<file path="config.mk">
export PLATFORM = asap7
export DESIGN_NAME = prog_loader
export DESIGN_NICKNAME = d
export VERILOG_FILES = /design/src/rtl/prog_loader_pkg.sv /design/src/rtl/loader_word_asm.sv /design/src/rtl/prog_loader.sv
export SDC_FILE = /design/constraint.sdc
export NUM_CORES = 1
export LEC_CHECK = 0
export BUFFER_PORTS_ARGS = -buffer_cell BUFx2_ASAP7_75t_R
export CORE_MARGIN = 1
export CORE_UTILIZATION = 44
export CORNER = WC
export CTS_CLUSTER_DIAMETER = 50
export DETAILED_ROUTE_END_ITERATION = 7
export MAX_ROUTING_LAYER = M5
export SETUP_SLACK_MARGIN = 5.0
export SYNTH_ARGS = -nofsm -noshare
export SYNTH_HDL_FRONTEND = slang
export SYNTH_HIERARCHICAL = 1
export SYNTH_MINIMUM_KEEP_SIZE = 0
export SYNTH_SLANG_ARGS = --single-unit
</file>
<file path="constraint.sdc">
# times in ps, capacitances in fF
create_clock -name clk -period 810 [get_ports clk]
set_input_delay 0 -clock clk [delete_from_list [all_inputs] [get_ports clk]]
set_output_delay 0 -clock clk [all_outputs]
set_load 2 [all_outputs]
</file>
<file path="src/rtl/prog_loader_pkg.sv">
// Shared cpu/loader definitions: memory geometry defaults, frame marker and loader state type.
package prog_loader_pkg;

    localparam int LOADER_WORD_WIDTH = 16;
    localparam int LOADER_ADDR_WIDTH = 8;
    localparam logic [7:0] LOADER_SYNC_BYTE = 8'hA5;

    typedef enum logic [2:0] {
        ST_IDLE,
        ST_LEN_HI,
        ST_LEN_LO,
        ST_DATA,
        ST_CSUM,
        ST_DONE,
        ST_ERR
    } loader_state_e;

endpackage

</file>
<file path="src/rtl/loader_word_asm.sv">
// Assembles bytes MSB-first into WORD_WIDTH words; word_valid_o fires combinationally
// with the last byte of each word so the caller can register the write.
module loader_word_asm #(
    parameter int WORD_WIDTH = 16
) (
    input  logic                  clk,
    input  logic                  rst_n,
    input  logic                  clear_i,
    input  logic                  byte_valid_i,
    input  logic [7:0]            byte_i,
    output logic                  word_valid_o,
    output logic [WORD_WIDTH-1:0] word_o
);

    localparam int BPW   = WORD_WIDTH / 8;
    localparam int CNT_W = (BPW > 1) ? $clog2(BPW) : 1;

    logic [WORD_WIDTH-1:0] shift_q, shift_d;
    logic [CNT_W-1:0]      cnt_q, cnt_d;

    // Older bytes fall off the top, so no per-word clear of the shifter is needed.
    assign word_o       = WORD_WIDTH'({shift_q, byte_i});
    assign word_valid_o = byte_valid_i && (cnt_q == CNT_W'(BPW - 1));

    // NOTE: every comb output gets a default first so no latch is inferred.
    always_comb begin
        shift_d = shift_q;
        cnt_d   = cnt_q;
        if (clear_i) begin
            shift_d = '0;
            cnt_d   = '0;
        end else if (byte_valid_i) begin
            shift_d = word_o;
            cnt_d   = word_valid_o ? '0 : cnt_q + 1'b1;
        end
    end

    // NOTE: sequential state uses non-blocking assignment so all registers update together.
    always_ff @(posedge clk or negedge rst_n) begin
        if (!rst_n) begin
            shift_q <= '0;
            cnt_q   <= '0;
        end else begin
            shift_q <= shift_d;
            cnt_q   <= cnt_d;
        end
    end

endmodule

</file>
<file path="src/rtl/prog_loader.sv">
// Boot-time program loader: parses SYNC/LEN/data frames from a UART byte stream and writes
// words to cpu memory from address 0, holding the cpu in reset until a good image is in.
// Optional feature: define LOADER_CHECKSUM_EN to require a trailing mod-256 checksum byte.
module prog_loader
    import prog_loader_pkg::*;
#(
    parameter int         WORD_WIDTH     = LOADER_WORD_WIDTH,
    parameter int         ADDR_WIDTH     = LOADER_ADDR_WIDTH,
    parameter logic [7:0] SYNC_BYTE      = LOADER_SYNC_BYTE,
    parameter int         TIMEOUT_CYCLES = 1_000_000
) (
    input  logic                  clk,
    input  logic                  rst,
    input  logic                  in_valid,
    input  logic [7:0]            in_data,
    output logic                  mem_we,
    output logic [ADDR_WIDTH-1:0] mem_addr,
    output logic [WORD_WIDTH-1:0] mem_wdata,
    output logic                  cpu_hold,
    output logic                  load_done,
    output logic                  load_err
);

    localparam int          TO_W    = $clog2(TIMEOUT_CYCLES + 1);
    localparam logic [16:0] MAX_LEN = 17'(2 ** ADDR_WIDTH);
`ifdef LOADER_CHECKSUM_EN
    localparam loader_state_e TAIL_STATE = ST_CSUM;
`else
    localparam loader_state_e TAIL_STATE = ST_DONE;
`endif

    loader_state_e         state_q, state_d;
    logic [7:0]            len_hi_q, len_hi_d;
    logic [15:0]           len_q, len_d;
    logic [15:0]           word_cnt_q, word_cnt_d;
    logic [TO_W-1:0]       to_cnt_q, to_cnt_d;
    logic                  mem_we_q, mem_we_d;
    logic [ADDR_WIDTH-1:0] mem_addr_q, mem_addr_d;
    logic [WORD_WIDTH-1:0] mem_wdata_q, mem_wdata_d;
    logic                  cpu_hold_q, cpu_hold_d;
    logic                  load_done_q, load_done_d;
    logic                  load_err_q, load_err_d;
`ifdef LOADER_CHECKSUM_EN
    logic [7:0]            csum_q, csum_d;
`endif

    logic                  start_frame;
    logic                  asm_byte_valid;
    logic                  word_valid;
    logic [WORD_WIDTH-1:0] asm_word;
    logic                  to_active;
    logic [TO_W-1:0]       to_next;
    logic                  timeout;
    logic [15:0]           len_full;

    // SYNC only restarts from a resting state; inside a frame it is ordinary data.
    assign start_frame = in_valid && (in_data == SYNC_BYTE) &&
                         (state_q == ST_IDLE || state_q == ST_DONE || state_q == ST_ERR);
    assign asm_byte_valid = in_valid && (state_q == ST_DATA) && (word_cnt_q != len_q);
    assign len_full  = {len_hi_q, in_data};
    assign to_active = (state_q == ST_LEN_HI) || (state_q == ST_LEN_LO) ||
                       (state_q == ST_DATA)   || (state_q == ST_CSUM);
    assign to_next   = to_cnt_q + 1'b1;
    assign timeout   = to_active && !in_valid && (to_next == TO_W'(TIMEOUT_CYCLES));

    loader_word_asm #(.WORD_WIDTH(WORD_WIDTH)) u_word_asm (
        .clk          (clk),
        .rst_n        (rst),
        .clear_i      (start_frame),
        .byte_valid_i (asm_byte_valid),
        .byte_i       (in_data),
        .word_valid_o (word_valid),
        .word_o       (asm_word)
    );

    always_ff @(posedge clk or negedge rst) begin
        if (!rst) begin
            state_q <= ST_IDLE;
        end else begin
            state_q <= state_d;
        end
    end

    always_comb begin
        state_d = state_q;
        case (state_q)
            ST_IDLE, ST_DONE, ST_ERR: if (start_frame) state_d = ST_LEN_HI;
            ST_LEN_HI: if (in_valid) state_d = ST_LEN_LO;
            ST_LEN_LO: begin
                if (in_valid) begin
                    if (17'(len_full) > MAX_LEN) state_d = ST_ERR;
                    else if (len_full == 16'd0)  state_d = TAIL_STATE;
                    else                         state_d = ST_DATA;
                end
            end
`ifdef LOADER_CHECKSUM_EN
            // Leave DATA on the last byte so a checksum byte on the very next cycle is caught.
            ST_DATA: if (word_valid && word_cnt_q == len_q - 16'd1) state_d = ST_CSUM;
            ST_CSUM: if (in_valid) state_d = (in_data == csum_q) ? ST_DONE : ST_ERR;
`else
            ST_DATA: if (mem_we_q && word_cnt_q == len_q) state_d = ST_DONE;
`endif
            default: state_d = ST_IDLE;
        endcase
        if (timeout) state_d = ST_ERR;
    end

    // Status flags are registered from the next state so cpu_hold cannot glitch.
    always_comb begin
        cpu_hold_d  = (state_d != ST_DONE);
        load_done_d = (state_d == ST_DONE);
        load_err_d  = (state_d == ST_ERR);
    end

    always_comb begin
        len_hi_d    = len_hi_q;
        len_d       = len_q;
        word_cnt_d  = word_cnt_q;
        mem_we_d    = 1'b0;
        mem_addr_d  = mem_addr_q;
        mem_wdata_d = mem_wdata_q;
        to_cnt_d    = (to_active && !in_valid) ? to_next : '0;
`ifdef LOADER_CHECKSUM_EN
        csum_d      = csum_q;
        if (in_valid && (state_q == ST_LEN_HI || state_q == ST_LEN_LO || asm_byte_valid))
            csum_d = csum_q + in_data;
`endif
        if (start_frame) begin
            len_hi_d   = '0;
            len_d      = '0;
            word_cnt_d = '0;
`ifdef LOADER_CHECKSUM_EN
            csum_d     = '0;
`endif
        end
        if (in_valid && state_q == ST_LEN_HI) len_hi_d = in_data;
        if (in_valid && state_q == ST_LEN_LO) len_d = len_full;
        if (word_valid) begin
            mem_we_d    = 1'b1;
            mem_addr_d  = word_cnt_q[ADDR_WIDTH-1:0];
            mem_wdata_d = asm_word;
            word_cnt_d  = word_cnt_q + 16'd1;
        end
    end

    always_ff @(posedge clk or negedge rst) begin
        if (!rst) begin
            len_hi_q    <= '0;
            len_q       <= '0;
            word_cnt_q  <= '0;
            to_cnt_q    <= '0;
            mem_we_q    <= 1'b0;
            mem_addr_q  <= '0;
            mem_wdata_q <= '0;
            cpu_hold_q  <= 1'b1;
            load_done_q <= 1'b0;
            load_err_q  <= 1'b0;
`ifdef LOADER_CHECKSUM_EN
            csum_q      <= '0;
`endif
        end else begin
            len_hi_q    <= len_hi_d;
            len_q       <= len_d;
            word_cnt_q  <= word_cnt_d;
            to_cnt_q    <= to_cnt_d;
            mem_we_q    <= mem_we_d;
            mem_addr_q  <= mem_addr_d;
            mem_wdata_q <= mem_wdata_d;
            cpu_hold_q  <= cpu_hold_d;
            load_done_q <= load_done_d;
            load_err_q  <= load_err_d;
`ifdef LOADER_CHECKSUM_EN
            csum_q      <= csum_d;
`endif
        end
    end

    assign mem_we    = mem_we_q;
    assign mem_addr  = mem_addr_q;
    assign mem_wdata = mem_wdata_q;
    assign cpu_hold  = cpu_hold_q;
    assign load_done = load_done_q;
    assign load_err  = load_err_q;

endmodule

</file>
<file path="asap7_excerpts/config.mk">
# From asap7/config.mk (excerpt)
# The design's config.mk overrides what is set with ?=.
export DONT_USE_CELLS          = *x1p*_ASAP7* *xp*_ASAP7*
export DONT_USE_CELLS          += SDF* ICG*
export IO_PLACER_H             ?= M4
export IO_PLACER_V             ?= M5
export MIN_ROUTING_LAYER       ?= M2
export MIN_CLK_ROUTING_LAYER   ?= M4
export MAX_ROUTING_LAYER       ?= M7
</file>
<file path="asap7_excerpts/tech.lef">
# From asap7/lef/asap7_tech_1x_201209.lef (excerpt)
LAYER M1
  TYPE ROUTING ;
  DIRECTION VERTICAL ;
  PITCH 0.036 ;
  WIDTH 0.018 ;
END M1
LAYER M2
  TYPE ROUTING ;
  DIRECTION HORIZONTAL ;
  WIDTH 0.018 ;
  PITCH 0.045 0.036 ;
END M2
LAYER M3
  TYPE ROUTING ;
  DIRECTION VERTICAL ;
  PITCH 0.036 ;
  WIDTH 0.018 ;
END M3
LAYER M4
  TYPE ROUTING ;
  DIRECTION HORIZONTAL ;
  PITCH 0.048 ;
  WIDTH 0.024 ;
END M4
LAYER M5
  TYPE ROUTING ;
  DIRECTION VERTICAL ;
  PITCH 0.048 ;
  WIDTH 0.024 ;
END M5
LAYER M6
  TYPE ROUTING ;
  DIRECTION HORIZONTAL ;
  PITCH 0.064 ;
  WIDTH 0.032 ;
END M6
LAYER M7
  TYPE ROUTING ;
  DIRECTION VERTICAL ;
  PITCH 0.064 ;
  WIDTH 0.032 ;
  TYPE ROUTING ;
  DIRECTION VERTICAL ;
END M7
# From asap7/lef/asap7sc7p5t_28_R_1x_220121a.lef (excerpt)
SITE asap7sc7p5t
  CLASS CORE ;
  SIZE 0.054 BY 0.270 ;
END asap7sc7p5t
</file>
<file path="asap7_excerpts/setRC.tcl">
# From asap7/setRC.tcl (excerpt)
# Resistance in kohm and capacitance in fF, per um of wire. Final timing uses extracted values instead.
set_layer_rc -layer M2 -resistance 4.62311E-02 -capacitance 1.84542E-01
set_layer_rc -layer M3 -resistance 3.63251E-02 -capacitance 1.53955E-01
set_layer_rc -layer M4 -resistance 2.03083E-02 -capacitance 1.89434E-01
set_layer_rc -layer M5 -resistance 1.93005E-02 -capacitance 1.71593E-01
set_layer_rc -layer M6 -resistance 1.18619E-02 -capacitance 1.76146E-01
set_layer_rc -layer M7 -resistance 1.25311E-02 -capacitance 1.47030E-01
set_wire_rc -signal -resistance 3.23151E-02 -capacitance 1.73323E-01
set_wire_rc -clock -resistance 5.13971E-02 -capacitance 1.44549E-01
</file>
<file path="asap7_excerpts/cells.lib">
/* An excerpt, not the whole library; the values are those that the flow read. It holds, for a
   selection of cell families, the type with the most total area after synthesis of the first run.
   It also covers part of the worst setup path after synthesis of the first run. Delay tables are
   given for some arcs of that path. Of an arc's conditions, only those that set its delay on the
   path are kept. Units and nominal conditions, the same in each file, are given once. Other cells,
   attributes and tables are omitted. */
/* asap7/lib/NLDM/asap7sc7p5t_AO_RVT_SS_nldm_211120.lib.gz */
library (asap7sc7p5t_AO_RVT_SS_nldm_211120) {
  delay_model : table_lookup;
  capacitive_load_unit (1,ff);
  leakage_power_unit : "1pW";
  time_unit : "1ps";
  voltage_unit : "1V";
  input_threshold_pct_fall : 50;
  input_threshold_pct_rise : 50;
  nom_temperature : 100;
  nom_voltage : 0.63;
  output_threshold_pct_fall : 50;
  output_threshold_pct_rise : 50;
  slew_lower_threshold_pct_fall : 10;
  slew_lower_threshold_pct_rise : 10;
  slew_upper_threshold_pct_fall : 90;
  slew_upper_threshold_pct_rise : 90;
  operating_conditions (PVT_0P63V_100C) {
    process : 1;
    temperature : 100;
    voltage : 0.63;
  }
  lu_table_template (delay_template_7x7_x1) {
    variable_1 : input_net_transition;
    variable_2 : total_output_net_capacitance;
  }
  cell (AO21x1_ASAP7_75t_R) {
    area : 0.08748;
    leakage_power () {
      value : 1595.57;
    }
    pin (Y) {
      direction : output;
      function : "(A1 * A2) + (B)";
      timing () {
        related_pin : "B";
        timing_sense : positive_unate;
        timing_type : combinational;
        when : "(!A1 * A2)";
        cell_rise (delay_template_7x7_x1) {
          index_1 ("5, 10, 20, 40, 80, 160, 320");
          index_2 ("0.72, 1.44, 2.88, 5.76, 11.52, 23.04, 46.08");
          values ( \
            "19.6543, 24.6058, 34.0038, 52.509, 89.3497, 162.938, 310.063", \
            "21.4816, 26.4092, 35.837, 54.3619, 91.2158, 164.803, 311.894", \
            "25.0036, 29.9268, 39.3891, 57.9067, 94.7838, 168.369, 315.478", \
            "30.6768, 35.6699, 45.143, 63.7159, 100.612, 174.238, 321.329", \
            "38.6171, 43.681, 53.1996, 71.8767, 108.809, 182.415, 329.525", \
            "49.503, 54.7643, 64.3441, 82.9674, 120.145, 193.583, 340.705", \
            "64.017, 69.8778, 79.7196, 98.3889, 135.352, 209.259, 356.42" \
          );
        }
      }
    }
    pin (A1) {
      direction : input;
      capacitance : 0.514506;
      rise_capacitance : 0.514506;
      fall_capacitance : 0.50706;
    }
    pin (A2) {
      direction : input;
      capacitance : 0.528252;
      rise_capacitance : 0.528014;
      fall_capacitance : 0.528252;
    }
    pin (B) {
      direction : input;
      capacitance : 0.529141;
      rise_capacitance : 0.525341;
      fall_capacitance : 0.529141;
    }
  }
}
/* asap7/lib/NLDM/asap7sc7p5t_INVBUF_RVT_SS_nldm_220122.lib.gz */
library (asap7sc7p5t_INVBUF_RVT_SS_nldm_211120) {
  lu_table_template (delay_template_7x7_x1) {
    variable_1 : input_net_transition;
    variable_2 : total_output_net_capacitance;
  }
  cell (BUFx12f_ASAP7_75t_R) {
    area : 0.26244;
    pin (Y) {
      direction : output;
      function : "A";
      timing () {
        related_pin : "A";
        timing_sense : positive_unate;
        timing_type : combinational;
        cell_fall (delay_template_7x7_x1) {
          index_1 ("5, 10, 20, 40, 80, 160, 320");
          index_2 ("5.76, 11.52, 23.04, 46.08, 92.16, 184.32, 368.64");
          values ( \
            "23.6918, 27.183, 32.9669, 43.2012, 62.624, 100.929, 177.244", \
            "25.4986, 28.969, 34.8363, 45.0602, 64.4995, 102.77, 179.099", \
            "29.0593, 32.5401, 38.3437, 48.5893, 68.0338, 106.332, 182.655", \
            "35.9052, 39.4659, 45.3064, 55.5714, 74.96, 113.255, 189.539", \
            "45.8674, 49.6192, 55.7432, 66.1975, 85.6424, 123.823, 200.111", \
            "59.0847, 63.2252, 69.7302, 80.5908, 100.303, 138.447, 214.637", \
            "76.0352, 80.6907, 87.8992, 99.342, 119.361, 157.613, 233.772" \
          );
        }
      }
    }
    pin (A) {
      direction : input;
      capacitance : 2.17579;
      rise_capacitance : 2.17579;
      fall_capacitance : 2.17482;
    }
  }
  cell (INVx1_ASAP7_75t_R) {
    area : 0.04374;
    leakage_power () {
      value : 707.158;
    }
    pin (Y) {
      direction : output;
      function : "!A";
    }
    pin (A) {
      direction : input;
      capacitance : 0.578766;
      rise_capacitance : 0.578766;
      fall_capacitance : 0.578112;
    }
  }
}
/* asap7/lib/NLDM/asap7sc7p5t_OA_RVT_SS_nldm_211120.lib.gz */
library (asap7sc7p5t_OA_RVT_SS_nldm_211120) {
  cell (OAI21x1_ASAP7_75t_R) {
    area : 0.11664;
    leakage_power () {
      value : 1909.21;
    }
    pin (Y) {
      direction : output;
      function : "(!A1 * !A2) + (!B)";
    }
    pin (A1) {
      direction : input;
      capacitance : 1.02824;
      rise_capacitance : 1.02824;
      fall_capacitance : 1.01848;
    }
    pin (A2) {
      direction : input;
      capacitance : 0.874367;
      rise_capacitance : 0.874367;
      fall_capacitance : 0.872499;
    }
    pin (B) {
      direction : input;
      capacitance : 1.16756;
      rise_capacitance : 1.16664;
      fall_capacitance : 1.16756;
    }
  }
}
/* asap7/lib/NLDM/asap7sc7p5t_SEQ_RVT_SS_nldm_220123.lib */
library (asap7sc7p5t_SEQ_RVT_SS_nldm_220123) {
  lu_table_template (delay_template_7x7) {
    variable_1 : input_net_transition;
    variable_2 : total_output_net_capacitance;
  }
  cell (DFFASRHQNx1_ASAP7_75t_R) {
    area : 0.37908;
    leakage_power () {
      value : 4004.39;
    }
    pin (QN) {
      direction : output;
      function : "IQN";
      timing () {
        related_pin : "CLK";
        timing_sense : non_unate;
        timing_type : rising_edge;
        cell_fall (delay_template_7x7) {
          index_1 ("5, 10, 20, 40, 80, 160, 320");
          index_2 ("0.72, 1.44, 2.88, 5.76, 11.52, 23.04, 46.08");
          values ( \
            "80.3453, 89.6984, 103.894, 124.444, 157.11, 215.258, 327.35", \
            "82.1774, 91.5516, 105.75, 126.286, 158.988, 217.08, 329.112", \
            "85.879, 95.2297, 109.433, 129.978, 162.66, 220.817, 332.963", \
            "92.7843, 102.134, 116.347, 136.878, 169.595, 227.733, 339.94", \
            "103.8, 113.186, 127.4, 147.952, 180.674, 238.76, 350.848", \
            "119.48, 128.851, 143.06, 163.615, 196.357, 254.443, 366.515", \
            "141.763, 151.05, 165.217, 185.76, 218.484, 276.574, 388.898" \
          );
        }
      }
    }
    pin (CLK) {
      direction : input;
      capacitance : 0.433982;
      rise_capacitance : 0.433982;
      fall_capacitance : 0.433396;
    }
    pin (D) {
      direction : input;
      capacitance : 0.527811;
      rise_capacitance : 0.527811;
      fall_capacitance : 0.521693;
    }
    pin (RESETN) {
      direction : input;
      capacitance : 0.704025;
      rise_capacitance : 0.704025;
      fall_capacitance : 0.701066;
    }
    pin (SETN) {
      direction : input;
      capacitance : 1.02641;
      rise_capacitance : 1.02641;
      fall_capacitance : 1.0259;
    }
    ff (IQN,IQNN) {
      clear : "!SETN";
      clocked_on : "CLK";
      next_state : "!D";
      preset : "!RESETN";
    }
  }
}
/* asap7/lib/NLDM/asap7sc7p5t_SIMPLE_RVT_SS_nldm_211120.lib.gz */
library (asap7sc7p5t_SIMPLE_RVT_SS_nldm_211120) {
  cell (AND3x1_ASAP7_75t_R) {
    area : 0.08748;
    leakage_power () {
      value : 1507.8;
    }
    pin (Y) {
      direction : output;
      function : "(A * B * C)";
    }
    pin (A) {
      direction : input;
      capacitance : 0.548668;
      rise_capacitance : 0.547046;
      fall_capacitance : 0.548668;
    }
    pin (B) {
      direction : input;
      capacitance : 0.511133;
      rise_capacitance : 0.511133;
      fall_capacitance : 0.501984;
    }
    pin (C) {
      direction : input;
      capacitance : 0.510343;
      rise_capacitance : 0.510343;
      fall_capacitance : 0.499426;
    }
  }
}
</file>
# [Use of the excerpt's cells after synthesis of the first run]
[synth_cells_by_type] cell_type="DFFASRHQNx1" n=100 total_area_um2=37.908
[synth_cells_by_type] cell_type="AO21x1" n=46 total_area_um2=4.024
[synth_cells_by_type] cell_type="AND3x1" n=37 total_area_um2=3.237
[synth_cells_by_type] cell_type="INVx1" n=73 total_area_um2=3.193
[synth_cells_by_type] cell_type="OAI21x1" n=25 total_area_um2=2.916
[synth_cells_by_type] cell_type="BUFx12f" n=1 total_area_um2=0.262
[synth_cells_by_type] cell_type="types not in the excerpt (31)" n=244 total_area_um2=25.544
[synth_cells_by_type] cell_type="total" n=526 total_area_um2=77.084

# [Cell delays on the worst setup path before layout of the first run]
# OpenSTA, ideal clock, no wires.
[synth_launch] kind="flip-flop to flip-flop" launch_clock_arrival_ps=0.0
[synth_arcs] cell_type="DFFASRHQNx1" arc="CLK to QN" edge_in_out="rise to fall" input_transition_ps=0.0 output_load_fF=4.03 arc_delay_ps=110.3 out_arrival_ps=110.3
[synth_arcs] cell_type="XNOR2x2" arc="A to Y" edge_in_out="fall to rise" input_transition_ps=70.9 output_load_fF=0.53 arc_delay_ps=53.7 out_arrival_ps=164.0
[synth_arcs] cell_type="AND4x1" arc="D to Y" edge_in_out="rise to rise" input_transition_ps=15.3 output_load_fF=0.47 arc_delay_ps=43.3 out_arrival_ps=207.2
[synth_arcs] cell_type="AND5x1" arc="E to Y" edge_in_out="rise to rise" input_transition_ps=19.6 output_load_fF=1.27 arc_delay_ps=65.3 out_arrival_ps=272.6
[synth_arcs] cell_type="AOI211x1" arc="A1 to Y" edge_in_out="rise to fall" input_transition_ps=33.0 output_load_fF=1.12 arc_delay_ps=30.9 out_arrival_ps=303.5
[synth_arcs] cell_type="BUFx6f" arc="A to Y" edge_in_out="fall to fall" input_transition_ps=40.6 output_load_fF=6.47 arc_delay_ps=40.0 out_arrival_ps=343.4
[synth_arcs] cell_type="BUFx12f" arc="A to Y" edge_in_out="fall to fall" input_transition_ps=18.8 output_load_fF=8.31 arc_delay_ps=30.2 out_arrival_ps=373.6
[synth_arcs] cell_type="AND2x2" arc="B to Y" edge_in_out="fall to fall" input_transition_ps=15.1 output_load_fF=1.03 arc_delay_ps=30.6 out_arrival_ps=404.2
[synth_arcs] cell_type="BUFx2" arc="A to Y" edge_in_out="fall to fall" input_transition_ps=13.5 output_load_fF=6.63 arc_delay_ps=45.4 out_arrival_ps=449.6
[synth_arcs] cell_type="INVx1" arc="A to Y" edge_in_out="fall to rise" input_transition_ps=39.7 output_load_fF=5.26 arc_delay_ps=52.0 out_arrival_ps=501.6
[synth_arcs] cell_type="AND2x2" arc="A to Y" edge_in_out="rise to rise" input_transition_ps=80.3 output_load_fF=1.34 arc_delay_ps=44.4 out_arrival_ps=546.0
[synth_arcs] cell_type="BUFx2" arc="A to Y" edge_in_out="rise to rise" input_transition_ps=19.6 output_load_fF=7.42 arc_delay_ps=50.1 out_arrival_ps=596.1
[synth_arcs] cell_type="AO21x1" arc="B to Y" edge_in_out="rise to rise" input_transition_ps=57.9 output_load_fF=0.54 arc_delay_ps=33.0 out_arrival_ps=629.1
[synth_arcs] cell_type="OA21x2" arc="A2 to Y" edge_in_out="rise to rise" input_transition_ps=16.3 output_load_fF=0.53 arc_delay_ps=29.6 out_arrival_ps=658.6
[synth_path_end] t_arrival_ps=658.6 required_ps=775.4 slack_ps=116.8

==> flow_summary.yaml, run 1 <==
synth:
  synth-seq-cells: 100
  ys.warnings.count: 33
  synthCells: 526
  yosysSeqAreaShare_pct: 49.2
  postSynthAreaPerCell_sq_um: 0.147
  syn-cell-area_sq_um: 77.1
  yosysUniqueCellTypes: 37
clock_network:
  clock_path_buffers: 2
  tritoncts: "done"
  path_clk_slew_ps: 46
  cts.sinks: 100
  h-tree-depth: 3
  hold_buffers: 34
  numCtsBuffers: 9
  postCtsSetupBuffers: 0
  clock_latency_ps: 99
  cts_root_buf: "BUFx4"
cells_and_area:
  syn_to_final_growth_pct: 14.9
  n_antenna_cell: 0
  layout_common_cells: "DFFASRHQNx1 (100), TIEHIx1 (100), BUFx2 (74)"
  fin_util_pct: 51.9
  nets: 687
  drive_above_1_share_pct: 28.2
worst_setup_path:
  start_kind: "flip-flop"
  worstRegToRegCells: 6
  timing.rr.end: "cpu_hold$_DFF_PN1_"
  r2r-start: "to_cnt_q[0]$_DFF_PN0_"
  required_ps: 874
  rrSetupSlack_ps: 177
  arrival_ps: 696
  endpoint_kind: "flip-flop"
  crit_type: "reg2reg"
  cp_max_fo: 12
floorplanning:
  io_pins: 39
  fp.dieH_microns: 15.2
  rows: 48
  core_area_sq_um: 171
  die_w_microns: 15.2
  dieArea_sq_um: 232
  initial_core_util_pct: 45.1
route:
  drt-wirelength-per-cell_microns: 1.85
  wl_m2_microns: 628
  drt-total-wl_microns: 1440
  ant_nets: 0
  wl_m4_microns: 80
  num_vias: 5062
  drt_iter0_drc: 137
  drtPass1Iterations: 3
  vias_per_cell: 6.51
  remaining_drc_errors: 0
  wl_m3_microns: 698
min_path:
  hold_end: "len_q[2]$_DFFE_PN0P_"
  min_path_cells: 4
  min_from: "in_data[2]"
  hp-class: "in2reg"
timing:
  holdWs_ps: 7.78
  rsz0062_at_grt: "no"
  relSlewSlack_pct: 26.6
  hold_viol: 0
  tns_ps: 0
  setup_violations: 0
  fin_worst_skew_ps: 7.65
  fin_crit_sh_pct: 78.1
  worst_pin_slew_ps: 235
  post-route-min-period_ps: 633
  slew_viol_final: 0
  max_freq_ghz: 1.58
pwr:
  pwr-share-clk_pct: 13.8
  ir_drop_v: 0.00129
  p_int_mw: 0.275
  powerDensity_nw_per_um2: 4850
  switching_power_mw: 0.154
  power_frac_comb_pct: 42.1
  pwr-share-seq_pct: 44.0
  total_leakage_power_nw: 835
  p_sw_share_pct: 35.8
status:
  outcome: "finished clean"
run:
  max-cap-violations: 0
grt:
  grt_usage_pct: 10.4
  grt_pass1_vias: 4740
  grt_max_degree: 54
  grt.overflow.total: 0
  grt_pass1_wl_microns: 2350
placed_design:
  port_buffers: 38
  detailed_place_hpwl_microns: 968
  gp_congestion: 0.572
[per-layer routing]
layer | track usage [%] | share of wire [%]
M2 | 19.7 | 44
M3 | 15.3 | 49
M4 | 1.56 | 5.6
M5 | 2.41 | 2.2
M6 | - | 0
M7 | - | 0
[cell families (layout without fill, tap and decap cells)]
logic type,count (synthesis),count (layout),share of synthesized area (%)
and+or+nand+nor,179,179,22.3
other,2,100,0.113
xor gates and xnor gates,24,24,4.99
buffers and inverters,108,165,8.04
DFF,100,100,49.2
AOI/OAI and AO/OA,113,113,15.4
[metrics by stage]
stage | cells | power (mW) | setup slack [ps] | cell area (sq um)
floorplan | 624 | 0.337 | 117 | 81.4
global placement | 727 | 0.366 | 188 | 84.3
detailed placement | 727 | 0.368 | 182 | 84.3
CTS | 777 | 0.432 | 178 | 88.6
global route | 777 | 0.448 | 161 | 88.6
finish | 777 | 0.429 | 177 | 88.6
[critical path: stages, from the launching register on]
cell and delay (ps):
DFFASRHQNx1 121, OR5x2 111, OR4x2 108, OA31x2 52, OR4x1 59, OR4x1 103
NAND3x2 42
[power by group through the flow]
stage / clock [mW] / combinational [mW] / sequential [mW]
4_1_cts: 0.0609 / 0.182 / 0.189
3_3_place_gp: 0 / 0.174 / 0.192
5_1_grt: 0.0644 / 0.191 / 0.192
6_report: 0.0594 / 0.181 / 0.189
2_1_floorplan: 0 / 0.155 / 0.182
3_5_place_dp: 0 / 0.175 / 0.192
[synth_stat cells]
master	number	area share (%)
XOR2x2	6	1.2
NOR2x1	4	0.45
AND2x4	1	0.19
OA21x2	18	2.4
NAND2x2	2	0.38
NAND3x2	1	0.38
OAI21x1	25	3.8
AND4x1	6	0.79
NOR3x1	3	0.62
TIEHIx1	2	0.11
OR2x2	9	1.0
AND4x2	1	0.15
BUFx2	30	2.8
AO32x1	3	0.45
OR3x1	23	2.6
INVx1	73	4.1
AND2x2	26	3.0
OA211x2	1	0.15
AO21x1	46	5.2
OAI22x1	4	0.76
AND3x2	1	0.13
AOI211x1	1	0.23
BUFx12f	1	0.34
DFFASRHQNx1	100	49
OR5x2	3	0.51
BUFx4f	1	0.15
OR2x4	10	1.5
OR4x2	2	0.30
AND5x1	2	0.30
OR5x1	3	0.45
NAND2x1	33	3.7
OR4x1	12	1.6
OA31x2	1	0.28
AND3x1	37	4.2
BUFx6f	3	0.57
XNOR2x2	18	3.7
AOI21x1	14	2.1
[cell type report]
class / count / area [sq um]
Clock inverter: 5 / 0.642
Tie cell: 100 / 4.37
Timing Repair Buffer: 76 / 5.70
Multi-Input combinational cell: 316 / 32.9
Sequential cell: 100 / 37.9
Tap cell: 96 / 2.80
Fill cell: 909 / 82.2
Clock buffer: 11 / 1.06
Inverter: 73 / 3.19
[worst max path at each step]
stage / start / end / slack (ps) / cells past startpoint
after floorplan: word_cnt_q[13]$_DFFE_PN0P_ / word_cnt_q[13]$_DFFE_PN0P_ / 117 / 13
after global placement: to_cnt_q[0]$_DFF_PN0_ / cpu_hold$_DFF_PN1_ / 188 / 6
after detailed placement: to_cnt_q[0]$_DFF_PN0_ / cpu_hold$_DFF_PN1_ / 182 / 6
after CTS: to_cnt_q[0]$_DFF_PN0_ / cpu_hold$_DFF_PN1_ / 178 / 6
after global routing: to_cnt_q[0]$_DFF_PN0_ / cpu_hold$_DFF_PN1_ / 161 / 6
final: to_cnt_q[0]$_DFF_PN0_ / cpu_hold$_DFF_PN1_ / 177 / 6
[state kept, by name, summed over array words and instances, names as in the netlist]
name                cells
load_err                1
len_q                  16
cpu_hold                1
mem_addr                8
word_cnt_q             16
load_done               1
state_q                 3
len_hi_q                8
u_word_asm/cnt_q        1
to_cnt_q               20
mem_wdata              16
mem_we                  1
u_word_asm/shift_q      8
Note: power is estimated with default switching activity, not from simulation.
==> run 2: changes to the inputs <==
==> constraint.sdc (replaced) <==
# times in ps, capacitances in fF
create_clock -name clk -period 630 [get_ports clk]
set_input_delay 0 -clock clk [delete_from_list [all_inputs] [get_ports clk]]
set_output_delay 0 -clock clk [all_outputs]
set_load 2 [all_outputs]
==> flow_summary.yaml, run 2 (same netlist as run 1, synthesis figures left out) <==
clock_network:
  clock_path_buffers: 2
  h-tree-depth: 3
  tritoncts: "done"
  clock_latency_ps: 98
  numCtsBuffers: 9
  path_clk_slew_ps: 47
  cts_root_buf: "BUFx4"
  cts.sinks: 100
  postCtsSetupBuffers: 0
route:
  num_vias: 5176
  vias_per_cell: 6.54
  drt-total-wl_microns: 1480
  wl_m2_microns: 595
  ant_nets: 0
  remaining_drc_errors: 0
  drt_iter0_drc: 194
  drt-wirelength-per-cell_microns: 1.87
  wl_m3_microns: 756
  dr.max_layer_used: "M5"
  drtPass1Iterations: 3
  wl_m4_microns: 101
cells_and_area:
  multi_input_area_sq_um: 32.9
  fin_util_pct: 52.6
  nets: 701
  layout_common_cells: "DFFASRHQNx1 (100), TIEHIx1 (100), BUFx2 (87)"
  drive_above_1_share_pct: 29.8
  syn_to_final_growth_pct: 16.4
  top_register: "to_cnt_q"
  largest_register_ffs: 20
  regArea_sq_um: 37.9
  n_antenna_cell: 0
  n_fill_cell: 926
floorplanning:
  die_w_microns: 15.2
  dieArea_sq_um: 232
  fp.dieH_microns: 15.2
  initial_core_util_pct: 45.1
  rows: 48
  core_area_sq_um: 171
  io_pins: 39
timing:
  tns_ps: 0
  slew_viol_final: 0
  setup_violations: 0
  fin_worst_skew_ps: 8.97
  max_freq_ghz: 1.64
  relSlewSlack_pct: 25.3
  rsz0062_at_grt: "no"
  post-route-min-period_ps: 609
  worst_pin_slew_ps: 239
  hold_viol: 0
  fin_crit_sh_pct: 96.7
worst_setup_path:
  crit_path_top_delay_cell: "DFFASRHQNx1"
  endpoint_kind: "flip-flop"
  arrival_ps: 673
  worstPathCellList: "OR5x2, OR4x2, OA31x2, OR4x1, OR4x1, NAND3x2"
  cpMostUsedCell: "OR4x1"
  start_kind: "flip-flop"
  required_ps: 694
  crit_type: "reg2reg"
  cp_max_fo: 12
  critical-path-max-stage-delay_ps: 111
grt:
  grt.overflow.total: 0
  grt_pass1_vias: 4836
  grt_pass1_wl_microns: 2380
  grt_usage_pct: 10.5
  grt_max_degree: 52
status:
  outcome: "finished clean"
placed_design:
  gp_congestion: 0.568
  detailed_place_hpwl_microns: 996
  port_buffers: 38
pwr:
  total_leakage_power_nw: 864
  ir_drop_v: 0.00183
  power_mw: 0.565
  powerDensity_nw_per_um2: 6300
min_path:
  hp-class: "in2reg"
run:
  max-cap-violations: 0
run 2: cell types whose count changed in the layout (fill, tap and decap cells not counted), sizes merged:
cell	previous run	this run
CKINVDC	1	0
BUF	87	102
run 2: through the flow:
| stage | hold WS [ps] | std cells | cell area (sq um) | worst slack, ps |
|---|---|---|---|---|
| after detailed placement | 52.7 | 741 | 85.4 | 28.2 |
| final | 6.81 | 791 | 89.7 | 20.6 |
| after global placement | 52.1 | 741 | 85.4 | 33.4 |
| after global routing | 0.0715 | 791 | 89.7 | 8.64 |
| after floorplan | -42.8 | 624 | 81.5 | 8.38 |
| after CTS | 1.81 | 790 | 89.7 | 23.6 |
run 2: area by class of cell:
class / instances / area share, %
clock buffers: 12 / 1.53
well taps: 96 / 3.12
multi-input cells: 316 / 36.7
flip-flops and latches: 100 / 42.2
clock inverters: 4 / 0.422
tie cells: 100 / 4.87
repair buffers: 90 / 7.55
inverters: 73 / 3.61
run 2: final timing paths:
path,from,end,slack (ps),cells after the start
worst max-delay path,to_cnt_q[2]$_DFF_PN0_,cpu_hold$_DFF_PN1_,21,6
worst min-delay path,in_data[5],len_hi_q[5]$_DFFE_PN0P_,7,4
worst max register to register,to_cnt_q[2]$_DFF_PN0_,cpu_hold$_DFF_PN1_,21,6
worst min register to register,len_hi_q[7]$_DFFE_PN0P_,len_q[15]$_DFFE_PN0P_,81,1
max in group asynchronous,rst,cpu_hold$_DFF_PN1_,545,5
min in group asynchronous,rst,word_cnt_q[15]$_DFFE_PN0P_,17,5
run 2: critical path, delay by kind of cell (launching register included):
kind            cells  cell delay [ps]
simple gates        5              410
flops               1              111
compound gates      1               53
run 2: layer usage:
metal,up-vias,global-route usage [%]
M7,-,-
M6,0,-
M5,0,2.13
M4,34,1.67
M3,205,16.5
M2,2982,19.1
M1,1955,-
run 2: where the power goes:
part           internal, mW  switching [mW]  leakage (nW)
clock network        0.0338          0.0504          29.7
logic                 0.134           0.110           617
registers             0.197          0.0384           217
run 2: repair_timing:
action,in CTS,in global routing
endpoints found under the hold margin,85,1
hold buffers,33,1
setup endpoints to repair,0,0
==> run 3: changes to the inputs <==
--- a/config.mk
+++ b/config.mk
@@ -5,9 +5,9 @@
 export SDC_FILE = /design/constraint.sdc
 export NUM_CORES = 1
 export LEC_CHECK = 0
-export BUFFER_PORTS_ARGS = -buffer_cell BUFx2_ASAP7_75t_R
+export BUFFER_PORTS_ARGS = -buffer_cell BUFx4_ASAP7_75t_R
 export CORE_MARGIN = 1
-export CORE_UTILIZATION = 44
+export CORE_UTILIZATION = 40
 export CORNER = WC
 export CTS_CLUSTER_DIAMETER = 50
 export DETAILED_ROUTE_END_ITERATION = 7
==> flow_summary.yaml, run 3 (same netlist as run 1, synthesis figures left out) <==
status:
  outcome: "finished clean"
worst_setup_path:
  cp_max_fo: 10
  rrSetupSlack_ps: 28
  arrival_ps: 667
  endpoint_kind: "flip-flop"
  start_kind: "flip-flop"
  startpoint: "to_cnt_q[2]$_DFF_PN0_"
  crit_type: "reg2reg"
  required_ps: 696
  r2r-start: "to_cnt_q[2]$_DFF_PN0_"
timing:
  max_freq_ghz: 1.66
  setup_violations: 0
  worst_pin_slew_ps: 229
  fin_crit_sh_pct: 95.5
  slew_viol_final: 0
  holdWs_ps: 4.65
  rsz0062_at_grt: "no"
  relSlewSlack_pct: 28.4
  hold_viol: 0
  post-route-min-period_ps: 602
  fin_worst_skew_ps: 8.86
  tns_ps: 0
route:
  remaining_drc_errors: 0
  drtPass1Iterations: 4
  drt_iter0_drc: 128
  vias_per_cell: 6.51
  ant_nets: 0
  wl_m4_microns: 109
  drt-total-wl_microns: 1480
  num_vias: 5171
  wl_m3_microns: 726
  wl_m2_microns: 613
  drt-wirelength-per-cell_microns: 1.86
floorplanning:
  rows: 51
  initial_core_util_pct: 40.5
  dieArea_sq_um: 252
  die_w_microns: 15.9
  io_pins: 39
  fp.dieH_microns: 15.9
  core_area_sq_um: 190
clock_network:
  h-tree-depth: 3
  cts.sinks: 100
  numCtsBuffers: 9
  clock_latency_ps: 100
  cts_root_buf: "BUFx4"
  postCtsSetupBuffers: 0
  clock_path_buffers: 2
  tritoncts: "done"
  path_clk_slew_ps: 49
min_path:
  hp-class: "in2reg"
  min_from: "in_data[0]"
cells_and_area:
  syn_to_final_growth_pct: 18.0
  largest_register_ffs: 20
  regArea_sq_um: 37.9
  drive_above_1_share_pct: 29.6
  multi_input_area_sq_um: 32.9
  top_register: "to_cnt_q"
  final_cells: 794
  layout_common_cells: "DFFASRHQNx1 (100), TIEHIx1 (100), INVx1 (72)"
  n_antenna_cell: 0
  nets: 698
  n_fill_cell: 1000
pwr:
  total_leakage_power_nw: 899
  ir_drop_v: 0.00156
  p_int_mw: 0.367
  pwr-share-clk_pct: 13.7
  pwr-share-seq_pct: 41.4
  power_frac_comb_pct: 44.8
  switching_power_mw: 0.202
  powerDensity_nw_per_um2: 6270
  p_sw_share_pct: 35.4
grt:
  grt_max_degree: 55
  grt_pass1_vias: 4824
  grt_pass1_wl_microns: 2380
  grt.overflow.total: 0
  grt_usage_pct: 9.65
placed_design:
  detailed_place_hpwl_microns: 1020
  dp.cells: 748
  gp_congestion: 0.576
  port_buffers: 38
run:
  max-cap-violations: 0
run 3: cell types whose count changed in the layout (fill, tap and decap cells not counted), moves of 2 or more:
cell	delta
BUFx2	-40
BUFx4	+37
BUFx8	-2
CKINVDCx5p33	+2
run 3: timing repair:
action	4_1_cts	5_1_grt
hold buffers	28	2
endpoints found under the setup margin	0	1
hold endpoints to repair	80	2
run 3: area by class of cell:
type | instances | share of cell area, %
sequential | 100 | 41.7
tie | 100 | 4.81
clock buffer | 10 | 1.09
tap | 102 | 3.27
inverter | 73 | 3.56
multi-input combinational | 316 | 36.2
clock inverter | 6 | 1.07
timing repair buffer | 87 | 8.34
run 3: power by group through the flow:
stage | Sequential [mW] | Combinational [mW] | Clock, mW
floorplan | 0.234 | 0.199 | 0
global placement | 0.240 | 0.247 | 0
detailed placement | 0.240 | 0.249 | 0
CTS | 0.236 | 0.256 | 0.0796
global route | 0.240 | 0.268 | 0.0839
finish | 0.236 | 0.255 | 0.0783
run 3: final timing paths:
kind,to,cells past startpoint
min reg2reg,len_q[15]$_DFFE_PN0P_,1
max reg2reg,cpu_hold$_DFF_PN1_,6
max,cpu_hold$_DFF_PN1_,6
min,len_q[0]$_DFFE_PN0P_,5
max in group asynchronous,cpu_hold$_DFF_PN1_,5
min in group asynchronous,word_cnt_q[1]$_DFFE_PN0P_,5
run 3: metrics by stage:
stage | worst slack [ps] | instance area, sq um | utilization, % | total power [mW]
global placement | 27.0 | 86.7 | 45.5 | 0.487
floorplan | 8.38 | 81.5 | - | 0.433
detailed placement | 19.7 | 86.7 | 45.5 | 0.489
global route | 17.8 | 91.0 | 47.8 | 0.593
CTS | 12.7 | 90.8 | 47.7 | 0.572
finish | 28.5 | 91.0 | 47.8 | 0.570
run 3: per-layer routing:
layer  global-route usage [%]  share of wire [%]  vias to the layer above
M7                          -                  0                        -
M6                          -                  0                        0
M3                       14.5                 49                      245
M4                       1.74                7.4                       31
M1                          -                  -                     1949
M2                       18.0                 41                     2946
M5                       2.11                2.1                        0
run 3: worst max-delay path: stages, from the launching register on:
cell and delay [ps]:
DFFASRHQNx1 114, OR5x2 108, OR4x2 104, OA31x2 51
OR4x1 59, OR4x2 96, NAND3x2 35
